--- config.mk ---
export PLATFORM = ihp-sg13g2
export DESIGN_NAME = module_pc_unit
export DESIGN_NICKNAME = d
export VERILOG_FILES = /design/src/rtl/pc_pkg.sv /design/src/rtl/return_address_stack.sv /design/src/rtl/module_pc_unit.sv
export SDC_FILE = /design/constraint.sdc
export NUM_CORES = 1
export LEC_CHECK = 0
export ABC_AREA = 1
export BUFFER_PORTS_ARGS = -buffer_cell sg13g2_buf_2
export CAP_MARGIN = 10
export CORE_AREA = 18 18 211 233
export CTS_BUF_LIST = sg13g2_buf_8
export DETAILED_ROUTE_END_ITERATION = 10
export DIE_AREA = 0 0 229 251
export GPL_ROUTABILITY_DRIVEN = 0
export MAX_ROUTING_LAYER = Metal4
export PLACE_DENSITY = 0.69
export SYNTH_ARGS = -nofsm -noshare
export SYNTH_HDL_FRONTEND = slang
export SYNTH_SLANG_ARGS = --single-unit
export TNS_END_PERCENT = 5
--- constraint.sdc ---
create_clock -name clock -period 3.4 [get_ports clock]
set_clock_uncertainty 0.05 [all_clocks]
set_input_delay 0.68 -clock clock [delete_from_list [all_inputs] [get_ports clock]]
set_output_delay 0.68 -clock clock [all_outputs]
set_load 0.005 [all_outputs]
--- src/rtl/pc_pkg.sv ---
// Shared definitions for the program-counter unit: next-PC source encodings,
// instruction stride and an alignment helper.
package pc_pkg;

  typedef enum logic [1:0] {
    PC_SEL_SEQ = 2'b00,
    PC_SEL_REL = 2'b01,
    PC_SEL_IND = 2'b10,
    PC_SEL_RET = 2'b11
  } pc_sel_e;

  localparam int unsigned PC_STRIDE = 4;

  function automatic logic is_word_aligned(input logic [1:0] lsbs);
    return (lsbs == 2'b00);
  endfunction

endpackage

--- src/rtl/return_address_stack.sv ---
// Circular return-address stack. ptr addresses the current top entry; count
// tracks how many entries are live. A push onto a full stack overwrites the
// oldest entry and leaves count saturated. Push and pop in the same cycle
// replace the top entry in place.
module return_address_stack #(
  parameter int XLEN      = 32,
  parameter int RAS_DEPTH = 4
) (
  input  logic            clock,
  input  logic            reset,
  input  logic            push,
  input  logic            pop,
  input  logic [XLEN-1:0] push_data,
  output logic [XLEN-1:0] top,
  output logic            empty
);

  localparam int PW = $clog2(RAS_DEPTH);
  localparam int CW = PW + 1;

  logic [XLEN-1:0] mem [RAS_DEPTH];
  logic [PW-1:0]   ptr;
  logic [CW-1:0]   count;
  logic            do_pop;
  logic [PW-1:0]   wr_ptr;

  assign do_pop = pop & (count != '0);

  // Write slot: replace the top when popping in the same cycle, else the next slot.
  always_comb begin
    wr_ptr = ptr + PW'(1);
    if (do_pop) wr_ptr = ptr;
  end

  // Pointer and occupancy bookkeeping.
  always_ff @(posedge clock or posedge reset) begin
    if (reset) begin
      ptr   <= '0;
      count <= '0;
    end else if (push) begin
      ptr <= wr_ptr;
      if (!do_pop && (count != CW'(RAS_DEPTH))) count <= count + CW'(1);
    end else if (do_pop) begin
      ptr   <= ptr - PW'(1);
      count <= count - CW'(1);
    end
  end

  // Entry storage; contents are don't-care while count is zero, so no reset.
  always_ff @(posedge clock) begin
    if (push) mem[wr_ptr] <= push_data;
  end

  assign top   = mem[ptr];
  assign empty = (count == '0);

endmodule

--- src/rtl/module_pc_unit.sv ---
// Program counter: holds the fetch address, picks the next PC from
// sequential, PC-relative, register-indirect or predicted-return sources and
// advances only on an accepted, unstalled fetch. A misaligned target freezes
// the PC and raises a sticky flag until reset.
module module_pc_unit
  import pc_pkg::*;
#(
  parameter int              XLEN       = 32,
  parameter logic [XLEN-1:0] RESET_ADDR = '0,
  parameter int              RAS_DEPTH  = 4
) (
  input  logic            clock,
  input  logic            reset,
  input  logic            stall,
  input  logic            is_jmp,
  input  logic            alu_not,
  input  logic [1:0]      is_branch,
  input  logic            is_call,
  input  logic            is_ret,
  input  logic [XLEN-1:0] alu_out,
  input  logic [XLEN-1:0] imm,
  input  logic            imem_ready,
  output logic [XLEN-1:0] addr,
  output logic            imem_valid,
  output logic [XLEN-1:0] link,
  output logic            misaligned,
  output logic            ras_empty
);

  logic            taken;
  pc_sel_e         sel;
  logic [XLEN-1:0] ind_target;
  logic [XLEN-1:0] ras_top;
  logic [XLEN-1:0] next_pc;
  logic            next_misaligned;
  logic            advance;
  logic            ras_push;
  logic            ras_pop;

  assign link       = addr + XLEN'(PC_STRIDE);
  assign ind_target = {alu_out[XLEN-1:1], 1'b0};

  // Source select: conditional branches derive it from the ALU result.
  always_comb begin
    taken = alu_not ? (alu_out == '0) : (alu_out != '0);
    sel   = pc_sel_e'(is_branch);
    if (is_jmp) sel = pc_sel_e'({1'b0, taken});
  end

  // Next-PC mux; a return falls back to the indirect target when the RAS is empty.
  always_comb begin
    next_pc = link;
    case (sel)
      PC_SEL_SEQ: next_pc = link;
      PC_SEL_REL: next_pc = addr + imm;
      PC_SEL_IND: next_pc = ind_target;
      PC_SEL_RET: next_pc = ras_empty ? ind_target : ras_top;
      default:    next_pc = link;
    endcase
  end

  assign next_misaligned = !is_word_aligned(next_pc[1:0]);
  assign advance         = imem_valid & imem_ready & ~stall & ~misaligned;
  assign ras_push        = advance & ~next_misaligned & is_call;
  assign ras_pop         = advance & ~next_misaligned & is_ret & ~ras_empty;

  // Fetch address, request valid and sticky misalignment flag.
  always_ff @(posedge clock or posedge reset) begin
    if (reset) begin
      addr       <= RESET_ADDR;
      imem_valid <= 1'b0;
      misaligned <= 1'b0;
    end else begin
      imem_valid <= 1'b1;
      if (advance) begin
        if (next_misaligned) misaligned <= 1'b1;
        else                 addr       <= next_pc;
      end
    end
  end

  return_address_stack #(
    .XLEN      (XLEN),
    .RAS_DEPTH (RAS_DEPTH)
  ) u_ras (
    .clock     (clock),
    .reset     (reset),
    .push      (ras_push),
    .pop       (ras_pop),
    .push_data (link),
    .top       (ras_top),
    .empty     (ras_empty)
  );

endmodule

==> metrics.cfg, run 1 <==
[clock_tree]
cts_tree=built
insertion_delay_ns=0.31
cts.clk_slew.worst_paths_ns=0.03
cts_max_level=5
root_buffer=buf_8
clockBufferDepth=3
clkSinkCount=167
numCtsBuffers=49

[run]
drv_cap=0

[detailed_routing]
drt-metal2-wl_um=21560
metal4_length_um=1610
drt_pass1_iterations=4
drtIter0Drc=539
drt_wl_total_um=42690
antenna_left=0
wl_per_cell_um=23.69
dr_wl_metal3_um=19510
drc_errors=0
vias_per_cell=5.656
num_vias=10192

[global_routing]
grtUsagemetal2_pct=23.41
metal3_usage_pct=16.33
grt.total_usage_pct=13.56
grt_max_degree=17
grt_pass1_wl_um=66000
grt_pass1_vias=10307
antenna_found_initial=0
overflow=0
top_usage_layer=Metal2
use_metal4_pct=0.2056

[setup_path]
crit_type=reg -> out
end_kind=primary output
cp.required_ns=2.67
worst_setup_path_start_kind=flip-flop
slowest_delay_ns=0.19
cp.arrival_ns=2.66
cp_slowest_cell=dfrbpq_1
cp_max_fo=3
cpMostUsedCell=nor2_2
crit_buf_inv=7
critPathTopFamily=simple AND/OR/NAND/NOR gates

[floorplan]
ioPinCount=141
die_width_um=229
die_area_um2=57480
initial_core_util_pct=44.65
core-area_um2=40740
nWellTaps=0
die_y_um=251
rows=56

[timing]
hold_viol_final=0
drv_slew=0
drv_fanout=1
setup_viol=0
fmax_mhz=295.1
rsz0062_at_grt=yes
timing.final.crit_share_pct=99.67
relSlewSlack_pct=87.49
tightest_slew_ns=0.3137
timing.hold.ws_ns=0.2375
fin_crit_ns=3.389

[yosys]
yosysMostFrequentCell=nand2_1
synth_cell_types=32
ys_ff_latch=167
yosysTopAreaCellShare_pct=44.98
synth-seq-area-share_pct=44.98
postSynthAreaPerCell_um2=13.26
synthCells=1372
synth_area_um2=18190
synth_area_leaders=dfrbpq_1, nand2_1, o21ai_1, nor2_1, a21oi_1
ys.flop_type=dfrbpq_1
yosys_warnings=1
yosys.area.top_type=dfrbpq_1
synth_common_cells=nand2_1, o21ai_1, dfrbpq_1, inv_1, nor2_1

[cells_and_area]
antenna-diode-count=0
area_delta_synth_final_pct=23.85
layout-drive-gt1-share_pct=16.70
fin_util_pct=55.29
fin_nets=1871
n_fill_cell=2353
design_area_um2=22530
final_cells=1802

[run_status]
violations=fanout limit
status=finished with violations

[worst_hold_path]
holdCritPathClass=reg -> reg

[placed_design]
placedCellCount=1698
hpwlAfterDp_um=33770
placed_area_um2=20900
io_buffers=140

[power_and_ir_drop]
power_density_nw_per_um2=382.6
ir_drop_mv=7.711
p_leak_nw=1245

[worst paths after layout]
| kind | from | to | slack, ns | depth (start not counted) |
|---|---|---|---|---|
| hold reg to reg | u_ras.mem[2][24]$_DFFE_PP_ | u_ras.mem[2][24]$_DFFE_PP_ | 0.24 | 2 |
| setup / recovery | addr[4]$_DFFE_PP0P_ | link[31] | 0.01 | 27 |
| min in group asynchronous | reset | addr[15]$_DFFE_PP0P_ | 0.72 | 2 |
| max in group asynchronous | reset | addr[11]$_DFFE_PP0P_ | 2.00 | 4 |
| hold / removal | u_ras.mem[2][24]$_DFFE_PP_ | u_ras.mem[2][24]$_DFFE_PP_ | 0.24 | 2 |
| setup reg to reg | addr[2]$_DFFE_PP0P_ | addr[31]$_DFFE_PP0P_ | 0.41 | 36 |
[layout make-up]
type / instances / area, µm² / area share [%]
Multi-Input combinational cell: 962 / 8508 / 37.76
Tie cell: 129 / 936.2 / 4.156
Timing Repair Buffer: 315 / 2734 / 12.14
Sequential cell: 167 / 8183 / 36.32
Clock buffer: 49 / 1156 / 5.130
Clock inverter: 7 / 38.10 / 0.1691
Inverter: 173 / 974.3 / 4.325
[worst reg2reg max path: cells and delay by family (launching register included)]
| kind | cells | stage delay [ns] |
|---|---|---|
| buf+inv | 3 | 0.31 |
| simple gates | 32 | 2.27 |
| flops | 1 | 0.18 |
| compound gates | 1 | 0.07 |
[per-stage QoR]
step | power (mW) | setup WS, ns | setup TNS, ns
final | 8.619 | 0.01113 | 0
after global routing | 9.158 | -0.2887 | -1.924
after CTS | 8.594 | -0.1194 | -0.4915
after detailed placement | 6.888 | -0.004308 | -0.004308
after global placement | 6.825 | 0.09464 | 0
after floorplan | 5.820 | 0.3475 | 0
[kinds of logic (layout without fill, tap and decap cells)]
logic type | after synthesis | in the layout | share of synthesized area (%)
xor+xnor | 31 | 31 | 2.474
other cells | 1 | 129 | 0.03990
flops | 167 | 167 | 44.98
mux | 1 | 1 | 0.09975
compound gates | 348 | 348 | 17.95
simple gates | 582 | 582 | 26.04
buf+inv | 242 | 544 | 8.419
[layer usage]
layer	vias to the layer above	share of wire, %
Metal5	-	0
Metal4	0	3.8
Metal3	276	46
Metal2	4598	51
Metal1	5318	-
[power breakdown]
group / switching (mW) / internal (mW) / total, mW
registers: 0.342 / 3.76 / 4.10
logic: 1.77 / 1.08 / 2.85
clock network: 0.607 / 1.06 / 1.67
total: 2.72 / 5.90 / 8.62
[repair_timing]
action	CTS	global route
setup buffers	42	9
setup endpoints to repair	6	15
hold buffers	0	0
pin swaps	11	14
gates resized for setup	5	31
[state kept, by name (all words and copies together), names as in the netlist]
name and count:
addr 32, imem_valid 1, misaligned 1, u_ras.count 3
u_ras.mem 128, u_ras.ptr 2
[layout by cell type (no fill, tap or decap)]
cell        n
nor2_2      7
inv_2      12
a21oi_1   109
nor2_1    149
buf_2     167
buf_8      53
nand2_2    38
xnor2_1    26
xor2_1      5
nor3_1     12
nand4_1     8
nor2b_1     7
a22oi_1    40
nand3b_1    9
o21ai_1   191
a221oi_1    1
nor4_1     10
nor4_2      1
dfrbpq_1  166
mux2_1      1
buf_4      11
inv_4       2
inv_1     166
nand3_1    59
nand2b_2    2
buf_1     133
nand2b_1   30
nand2_1   240
and2_1      6
nor3_2      4
a21oi_2     3
tiehi     129
dfrbpq_2    1
a21o_1      4
Note: power is estimated with default switching activity, not from simulation.
==> run 2: changes to the inputs <==
--- a/config.mk
+++ b/config.mk
@@ -10,11 +10,13 @@
 export CAP_MARGIN = 10
 export CORE_AREA = 18 18 211 233
 export CTS_BUF_LIST = sg13g2_buf_8
+export CTS_CLUSTER_DIAMETER = 30
 export DETAILED_ROUTE_END_ITERATION = 10
 export DIE_AREA = 0 0 229 251
 export GPL_ROUTABILITY_DRIVEN = 0
 export MAX_ROUTING_LAYER = Metal4
-export PLACE_DENSITY = 0.69
+export PLACE_DENSITY_LB_ADDON = 0.05
+export REMOVE_ABC_BUFFERS = 1
 export SYNTH_ARGS = -nofsm -noshare
 export SYNTH_HDL_FRONTEND = slang
 export SYNTH_SLANG_ARGS = --single-unit
==> metrics.cfg, run 2 (same netlist as run 1, synthesis figures left out) <==
[cells_and_area]
final_cells=1855  ; +2.9%
layout-drive-gt1-share_pct=16.17  ; -0.53 points
multiInputGateArea_um2=8508  ; unchanged
regMostFlops=u_ras.mem
area_delta_synth_final_pct=26.78
antenna-diode-count=0  ; unchanged
layout_commonest_cell=nand2_1
layout_common_cells=nand2_1, o21ai_1, buf_1
seq_area_um2=8185  ; about the same
fin_nets=1924  ; +2.8%
n_fill_cell=2458  ; +4.5%
largest_register_ffs=128  ; unchanged
reg_top3=u_ras.mem: 128 flops, addr: 32 flops, u_ras.count: 3 flops

[timing]
tightest_slew_ns=0.3765  ; +0.06278 ns
fmax_mhz=265.9  ; -9.9%
setup_viol=13  ; +13
drv_slew=0  ; unchanged
fin_ws_ns=-0.3602  ; -0.3713 ns
relSlewSlack_pct=84.98  ; -2.5 points
tns_ns=-2.530  ; -2.530 ns
drv_fanout=1  ; unchanged
hold_viol_final=0  ; unchanged
timing.final.crit_share_pct=110.6  ; +11 points
rsz0062_at_grt=yes
fin_crit_ns=3.760  ; +0.3713 ns
timing.hold.ws_ns=0.2299  ; -0.007641 ns

[clock_tree]
clkSinkCount=167  ; unchanged
cts_max_level=5  ; unchanged
numCtsBuffers=49  ; unchanged
root_buffer=buf_8
insertion_delay_ns=0.31  ; about the same
cts_tree=built
cts.clk_slew.worst_paths_ns=0.03  ; about the same
clockBufferDepth=3  ; unchanged

[placed_design]
placedCellCount=1723  ; +1.5%
post-place-ws_ns=-0.1730  ; -0.1687 ns
io_buffers=140  ; unchanged
hpwlAfterDp_um=33080  ; -2.1%

[setup_path]
slowest_delay_ns=0.19  ; about the same
cpMostUsedCell=buf_1
cp.arrival_ns=3.03  ; +0.37 ns
cp_slowest_cell=dfrbpq_2
critPathTopFamily=buffers and inverters
crit_buf_inv=29  ; +22
worst_setup_path_start_kind=flip-flop
cp_max_fo=3  ; unchanged
crit_type=reg -> out
cp.required_ns=2.67  ; about the same
end_kind=primary output

[detailed_routing]
drc_errors=0  ; unchanged
dr_wl_metal3_um=19050  ; -2.4%
wl_per_cell_um=23.10  ; -2.5%
vias_per_cell=5.459  ; -3.5%
antenna_left=0  ; unchanged
drt-metal2-wl_um=22770  ; +5.6%
num_vias=10127  ; -0.64%
drt_pass1_iterations=5  ; +1
metal4_length_um=1025  ; -36%
drtIter0Drc=539  ; unchanged
drt_wl_total_um=42850  ; +0.37%

[floorplan]
initial_core_util_pct=44.65  ; unchanged
die_area_um2=57480  ; unchanged
core-area_um2=40740  ; unchanged
nWellTaps=0  ; unchanged
ioPinCount=141  ; unchanged
rows=56  ; unchanged
die_y_um=251  ; unchanged
die_width_um=229  ; unchanged

[global_routing]
overflow=0  ; unchanged
grt_pass1_wl_um=65040  ; -1.5%
antenna_found_initial=0  ; unchanged
grt.total_usage_pct=13.29  ; -0.27 points
grt_max_degree=17  ; unchanged
grt_pass1_vias=10185  ; -1.2%

[run_status]
status=finished with violations
violations=fanout limit, setup timing

[run]
drv_cap=0  ; unchanged

[power_and_ir_drop]
finalPower_mw=8.722  ; +1.2%
p_leak_nw=1195  ; -4.0%
power_density_nw_per_um2=378.2  ; -1.1%
ir_drop_mv=9.750  ; +26%

[worst_hold_path]
holdCritPathClass=reg -> reg

## run 2: cell count changes in the layout (fill, tap and decap cells not counted), moves of 2 or more
| cell | change |
|---|---|
| inv_1 | +2 |
| nor2_1 | -2 |
| nor2_2 | +2 |
| buf_8 | +8 |
| nand2_2 | -2 |
| buf_2 | -15 |
| buf_4 | +7 |
| nand2_1 | +2 |
| buf_1 | +53 |
## run 2: through the flow
step | cell area, µm² | util (%)
floorplan | 18550 | -
global placement | 21260 | 52.19
detailed placement | 21260 | 52.19
CTS | 22520 | 55.28
global route | 23060 | 56.60
finish | 23060 | 56.60
## run 2: cell type report
type	instances	area share [%]
clock buffers	49	5.011
clock inverters	7	0.1652
inverters	173	4.193
multi-input cells	962	36.89
flip-flops and latches	167	35.49
tie cells	129	4.059
repair buffers	368	14.19
## run 2: final timing paths
kind | startpoint | end | slack (ns) | depth (start not counted)
setup / recovery | addr[3]$_DFFE_PP0P_ | link[8] | -0.36 | 35
hold / removal | u_ras.count[2]$_DFFE_PP0P_ | u_ras.count[2]$_DFFE_PP0P_ | 0.23 | 1
setup reg to reg | addr[3]$_DFFE_PP0P_ | addr[6]$_DFFE_PP0P_ | -0.23 | 46
hold reg to reg | u_ras.count[2]$_DFFE_PP0P_ | u_ras.count[2]$_DFFE_PP0P_ | 0.23 | 1
max in group asynchronous | reset | addr[31]$_DFFE_PP0P_ | 2.03 | 4
min in group asynchronous | reset | addr[6]$_DFFE_PP0P_ | 0.65 | 2
## run 2: power breakdown
part	internal, mW	switching (mW)
registers	3.76	0.332
clock network	1.06	0.608
logic	1.21	1.75
total	6.03	2.69
## run 2: worst reg2reg max path: cells and delay by family (launching register included)
kind | cells | stage delay (ns)
buf+inv | 39 | 2.75
flops | 1 | 0.19
compound gates | 1 | 0.06
simple gates | 5 | 0.35
xor+xnor | 1 | 0.11
## run 2: timing repair
item | 4_1_cts | 5_1_grt
setup buffers | 8 | 69
hold buffers | 0 | 0
gates resized for setup | 3 | 17
pin swaps | 8 | 15
setup endpoints to repair | 6 | 18
## run 2: routing by layer
layer	GRT usage (%)	part of all wire (%)	up-vias
Metal2	23.14	53	4519
Metal4	0	2.4	0
Metal3	16.02	44	182
Metal1	-	-	5426
Metal5	-	0	-
==> run 3: changes to the inputs <==
==> constraint.sdc (replaced) <==
create_clock -name clock -period 4.5 [get_ports clock]
set_clock_uncertainty 0.05 [all_clocks]
set_input_delay 0.9 -clock clock [delete_from_list [all_inputs] [get_ports clock]]
set_output_delay 0.9 -clock clock [all_outputs]
set_load 0.005 [all_outputs]
==> metrics.cfg, run 3 (same netlist as run 1, synthesis figures left out) <==
[placed_design]
io_buffers=140  ; unchanged
placed_area_um2=20600  ; -3.1%
hpwlAfterDp_um=33050  ; about the same

[clock_tree]
postCtsSetupBuffers=0  ; -8
clkSinkCount=167  ; unchanged
cts-resized-gates=0  ; -3
insertion_delay_ns=0.31  ; about the same
numCtsBuffers=49  ; unchanged
cts_max_level=5  ; unchanged
ctsHoldBuffers=0  ; unchanged
cts_tree=built
cts.clk_slew.worst_paths_ns=0.03  ; about the same
clockBufferDepth=3  ; unchanged
root_buffer=buf_8

[detailed_routing]
drt-metal2-wl_um=21220  ; -6.8%
dr_wl_metal3_um=18840  ; -1.1%
antenna_left=0  ; unchanged
metal4_length_um=825  ; -20%
drt_pass1_iterations=4  ; -1
drtIter0Drc=409  ; -24%
drt_wl_total_um=40880  ; -4.6%
wl_per_cell_um=23.48  ; +1.7%
num_vias=9669  ; -4.5%
drc_errors=0  ; unchanged
vias_per_cell=5.554  ; +1.7%

[global_routing]
grt_max_degree=17  ; unchanged
grt.total_usage_pct=13.03  ; -0.26 points
grt_pass1_wl_um=63090  ; -3.0%
grt_pass1_vias=9932  ; -2.5%
antenna_found_initial=0  ; unchanged
overflow=0  ; unchanged

[power_and_ir_drop]
p_leak_nw=1260  ; +5.5%
combPwrFrac_pct=31.5  ; -2.4 points
p_int_mw=4.417  ; -27%
switching_share_pct=30.49  ; -0.36 points
power_switching_mw=1.938  ; -28%
ir_drop_mv=5.848  ; -40%
pwr-share-seq_pct=48.8  ; +1.9 points
pwr-share-clk_pct=19.7  ; +0.6 points
power_density_nw_per_um2=290.8  ; -23%

[floorplan]
die_width_um=229  ; unchanged
die_y_um=251  ; unchanged
nWellTaps=0  ; unchanged
rows=56  ; unchanged
core-area_um2=40740  ; unchanged
initial_core_util_pct=44.65  ; unchanged
die_area_um2=57480  ; unchanged
ioPinCount=141  ; unchanged

[timing]
timing.final.crit_share_pct=91.16
setup_viol=0  ; -13
tightest_slew_ns=0.3859  ; +0.009417 ns
fin_crit_ns=4.102
fmax_mhz=243.8
drv_fanout=1  ; unchanged
drv_slew=0  ; unchanged
relSlewSlack_pct=84.61  ; -0.38 points
rsz0062_at_grt=yes
hold_viol_final=0  ; unchanged

[run]
drv_cap=0  ; unchanged

[setup_path]
cp.arrival_ns=3.15  ; +0.12 ns
slowest_delay_ns=0.23  ; +0.04 ns
cp_slowest_cell=dfrbpq_1
worst_setup_path_start_kind=flip-flop
cp_max_fo=5  ; +2
crit_type=reg -> out
cp.required_ns=3.55  ; +0.88 ns
end_kind=primary output

[cells_and_area]
fin_util_pct=53.64  ; -3.0 points
layout_common_cells=nand2_1, o21ai_1, inv_1
largest_register_ffs=128  ; unchanged
multiInputGateArea_um2=8471  ; -0.43%
regMostFlops=u_ras.mem
reg_top3=u_ras.mem: 128 flops, addr: 32 flops, u_ras.count: 3 flops
layout_commonest_cell=nand2_1
fin_nets=1810  ; -5.9%
seq_area_um2=8181  ; about the same
layout-drive-gt1-share_pct=14.24  ; -1.9 points
antenna-diode-count=0  ; unchanged
design_area_um2=21860  ; -5.2%
n_fill_cell=2482  ; +0.98%
area_delta_synth_final_pct=20.15

[run_status]
status=finished with violations
violations=fanout limit

[worst_hold_path]
holdCritPathClass=reg -> reg

-- run 3: stage by stage --
stage	std cells	TNS [ns]	setup WS [ns]	total power [mW]	hold WS (ns)
after floorplan	1431	-35.92	-0.6277	4.359	0.2067
after global placement	1677	0	0.4967	5.089	0.2225
after detailed placement	1677	0	0.4936	5.116	0.2279
after CTS	1733	0	0.1461	6.380	0.2354
after global routing	1741	-0.04208	-0.02235	6.772	0.2497
final	1741	0	0.3980	6.356	0.2335
-- run 3: critical path, delay by kind of cell (launching register included) --
family	cells	cell delay (ns)
xor gates and xnor gates	1	0.13
and+or+nand+nor	20	2.00
buffers and inverters	7	0.45
DFF	1	0.23
-- run 3: layout make-up --
type	count	share of cell area [%]
clock buffers	49	5.288
clock inverters	7	0.1743
inverters	173	4.383
multi-input cells	962	38.76
flip-flops and latches	167	37.43
tie cells	129	4.284
repair buffers	254	9.680
-- run 3: worst paths after layout --
kind                       slack [ns]  depth (start not counted)                        from                         end
setup / recovery                 0.40                         28         addr[3]$_DFFE_PP0P_                    link[31]
hold / removal                   0.23                          1  u_ras.count[2]$_DFFE_PP0P_  u_ras.count[2]$_DFFE_PP0P_
setup reg to reg                 1.28                         32         addr[0]$_DFFE_PP0P_        addr[30]$_DFFE_PP0P_
hold reg to reg                  0.23                          1  u_ras.count[2]$_DFFE_PP0P_  u_ras.count[2]$_DFFE_PP0P_
max in group asynchronous        2.64                          5                       reset        addr[27]$_DFFE_PP0P_
min in group asynchronous        0.85                          2                       reset         addr[6]$_DFFE_PP0P_
-- run 3: power groups by stage --
| stage | clock network (mW) | registers, mW | logic [mW] |
|---|---|---|---|
| 2_1_floorplan | 0 | 3.09 | 1.27 |
| 3_3_place_gp | 0 | 3.11 | 1.98 |
| 3_5_place_dp | 0 | 3.12 | 2.00 |
| 4_1_cts | 1.27 | 3.10 | 2.01 |
| 5_1_grt | 1.34 | 3.15 | 2.28 |
| 6_report | 1.25 | 3.10 | 2.00 |
-- run 3: routing by layer --
layer	up-vias	global-route usage (%)	share of wire [%]
Metal5	-	-	0
Metal4	0	0.06091	2.0
Metal3	140	16.01	46
Metal2	4327	22.22	52
Metal1	5202	-	-
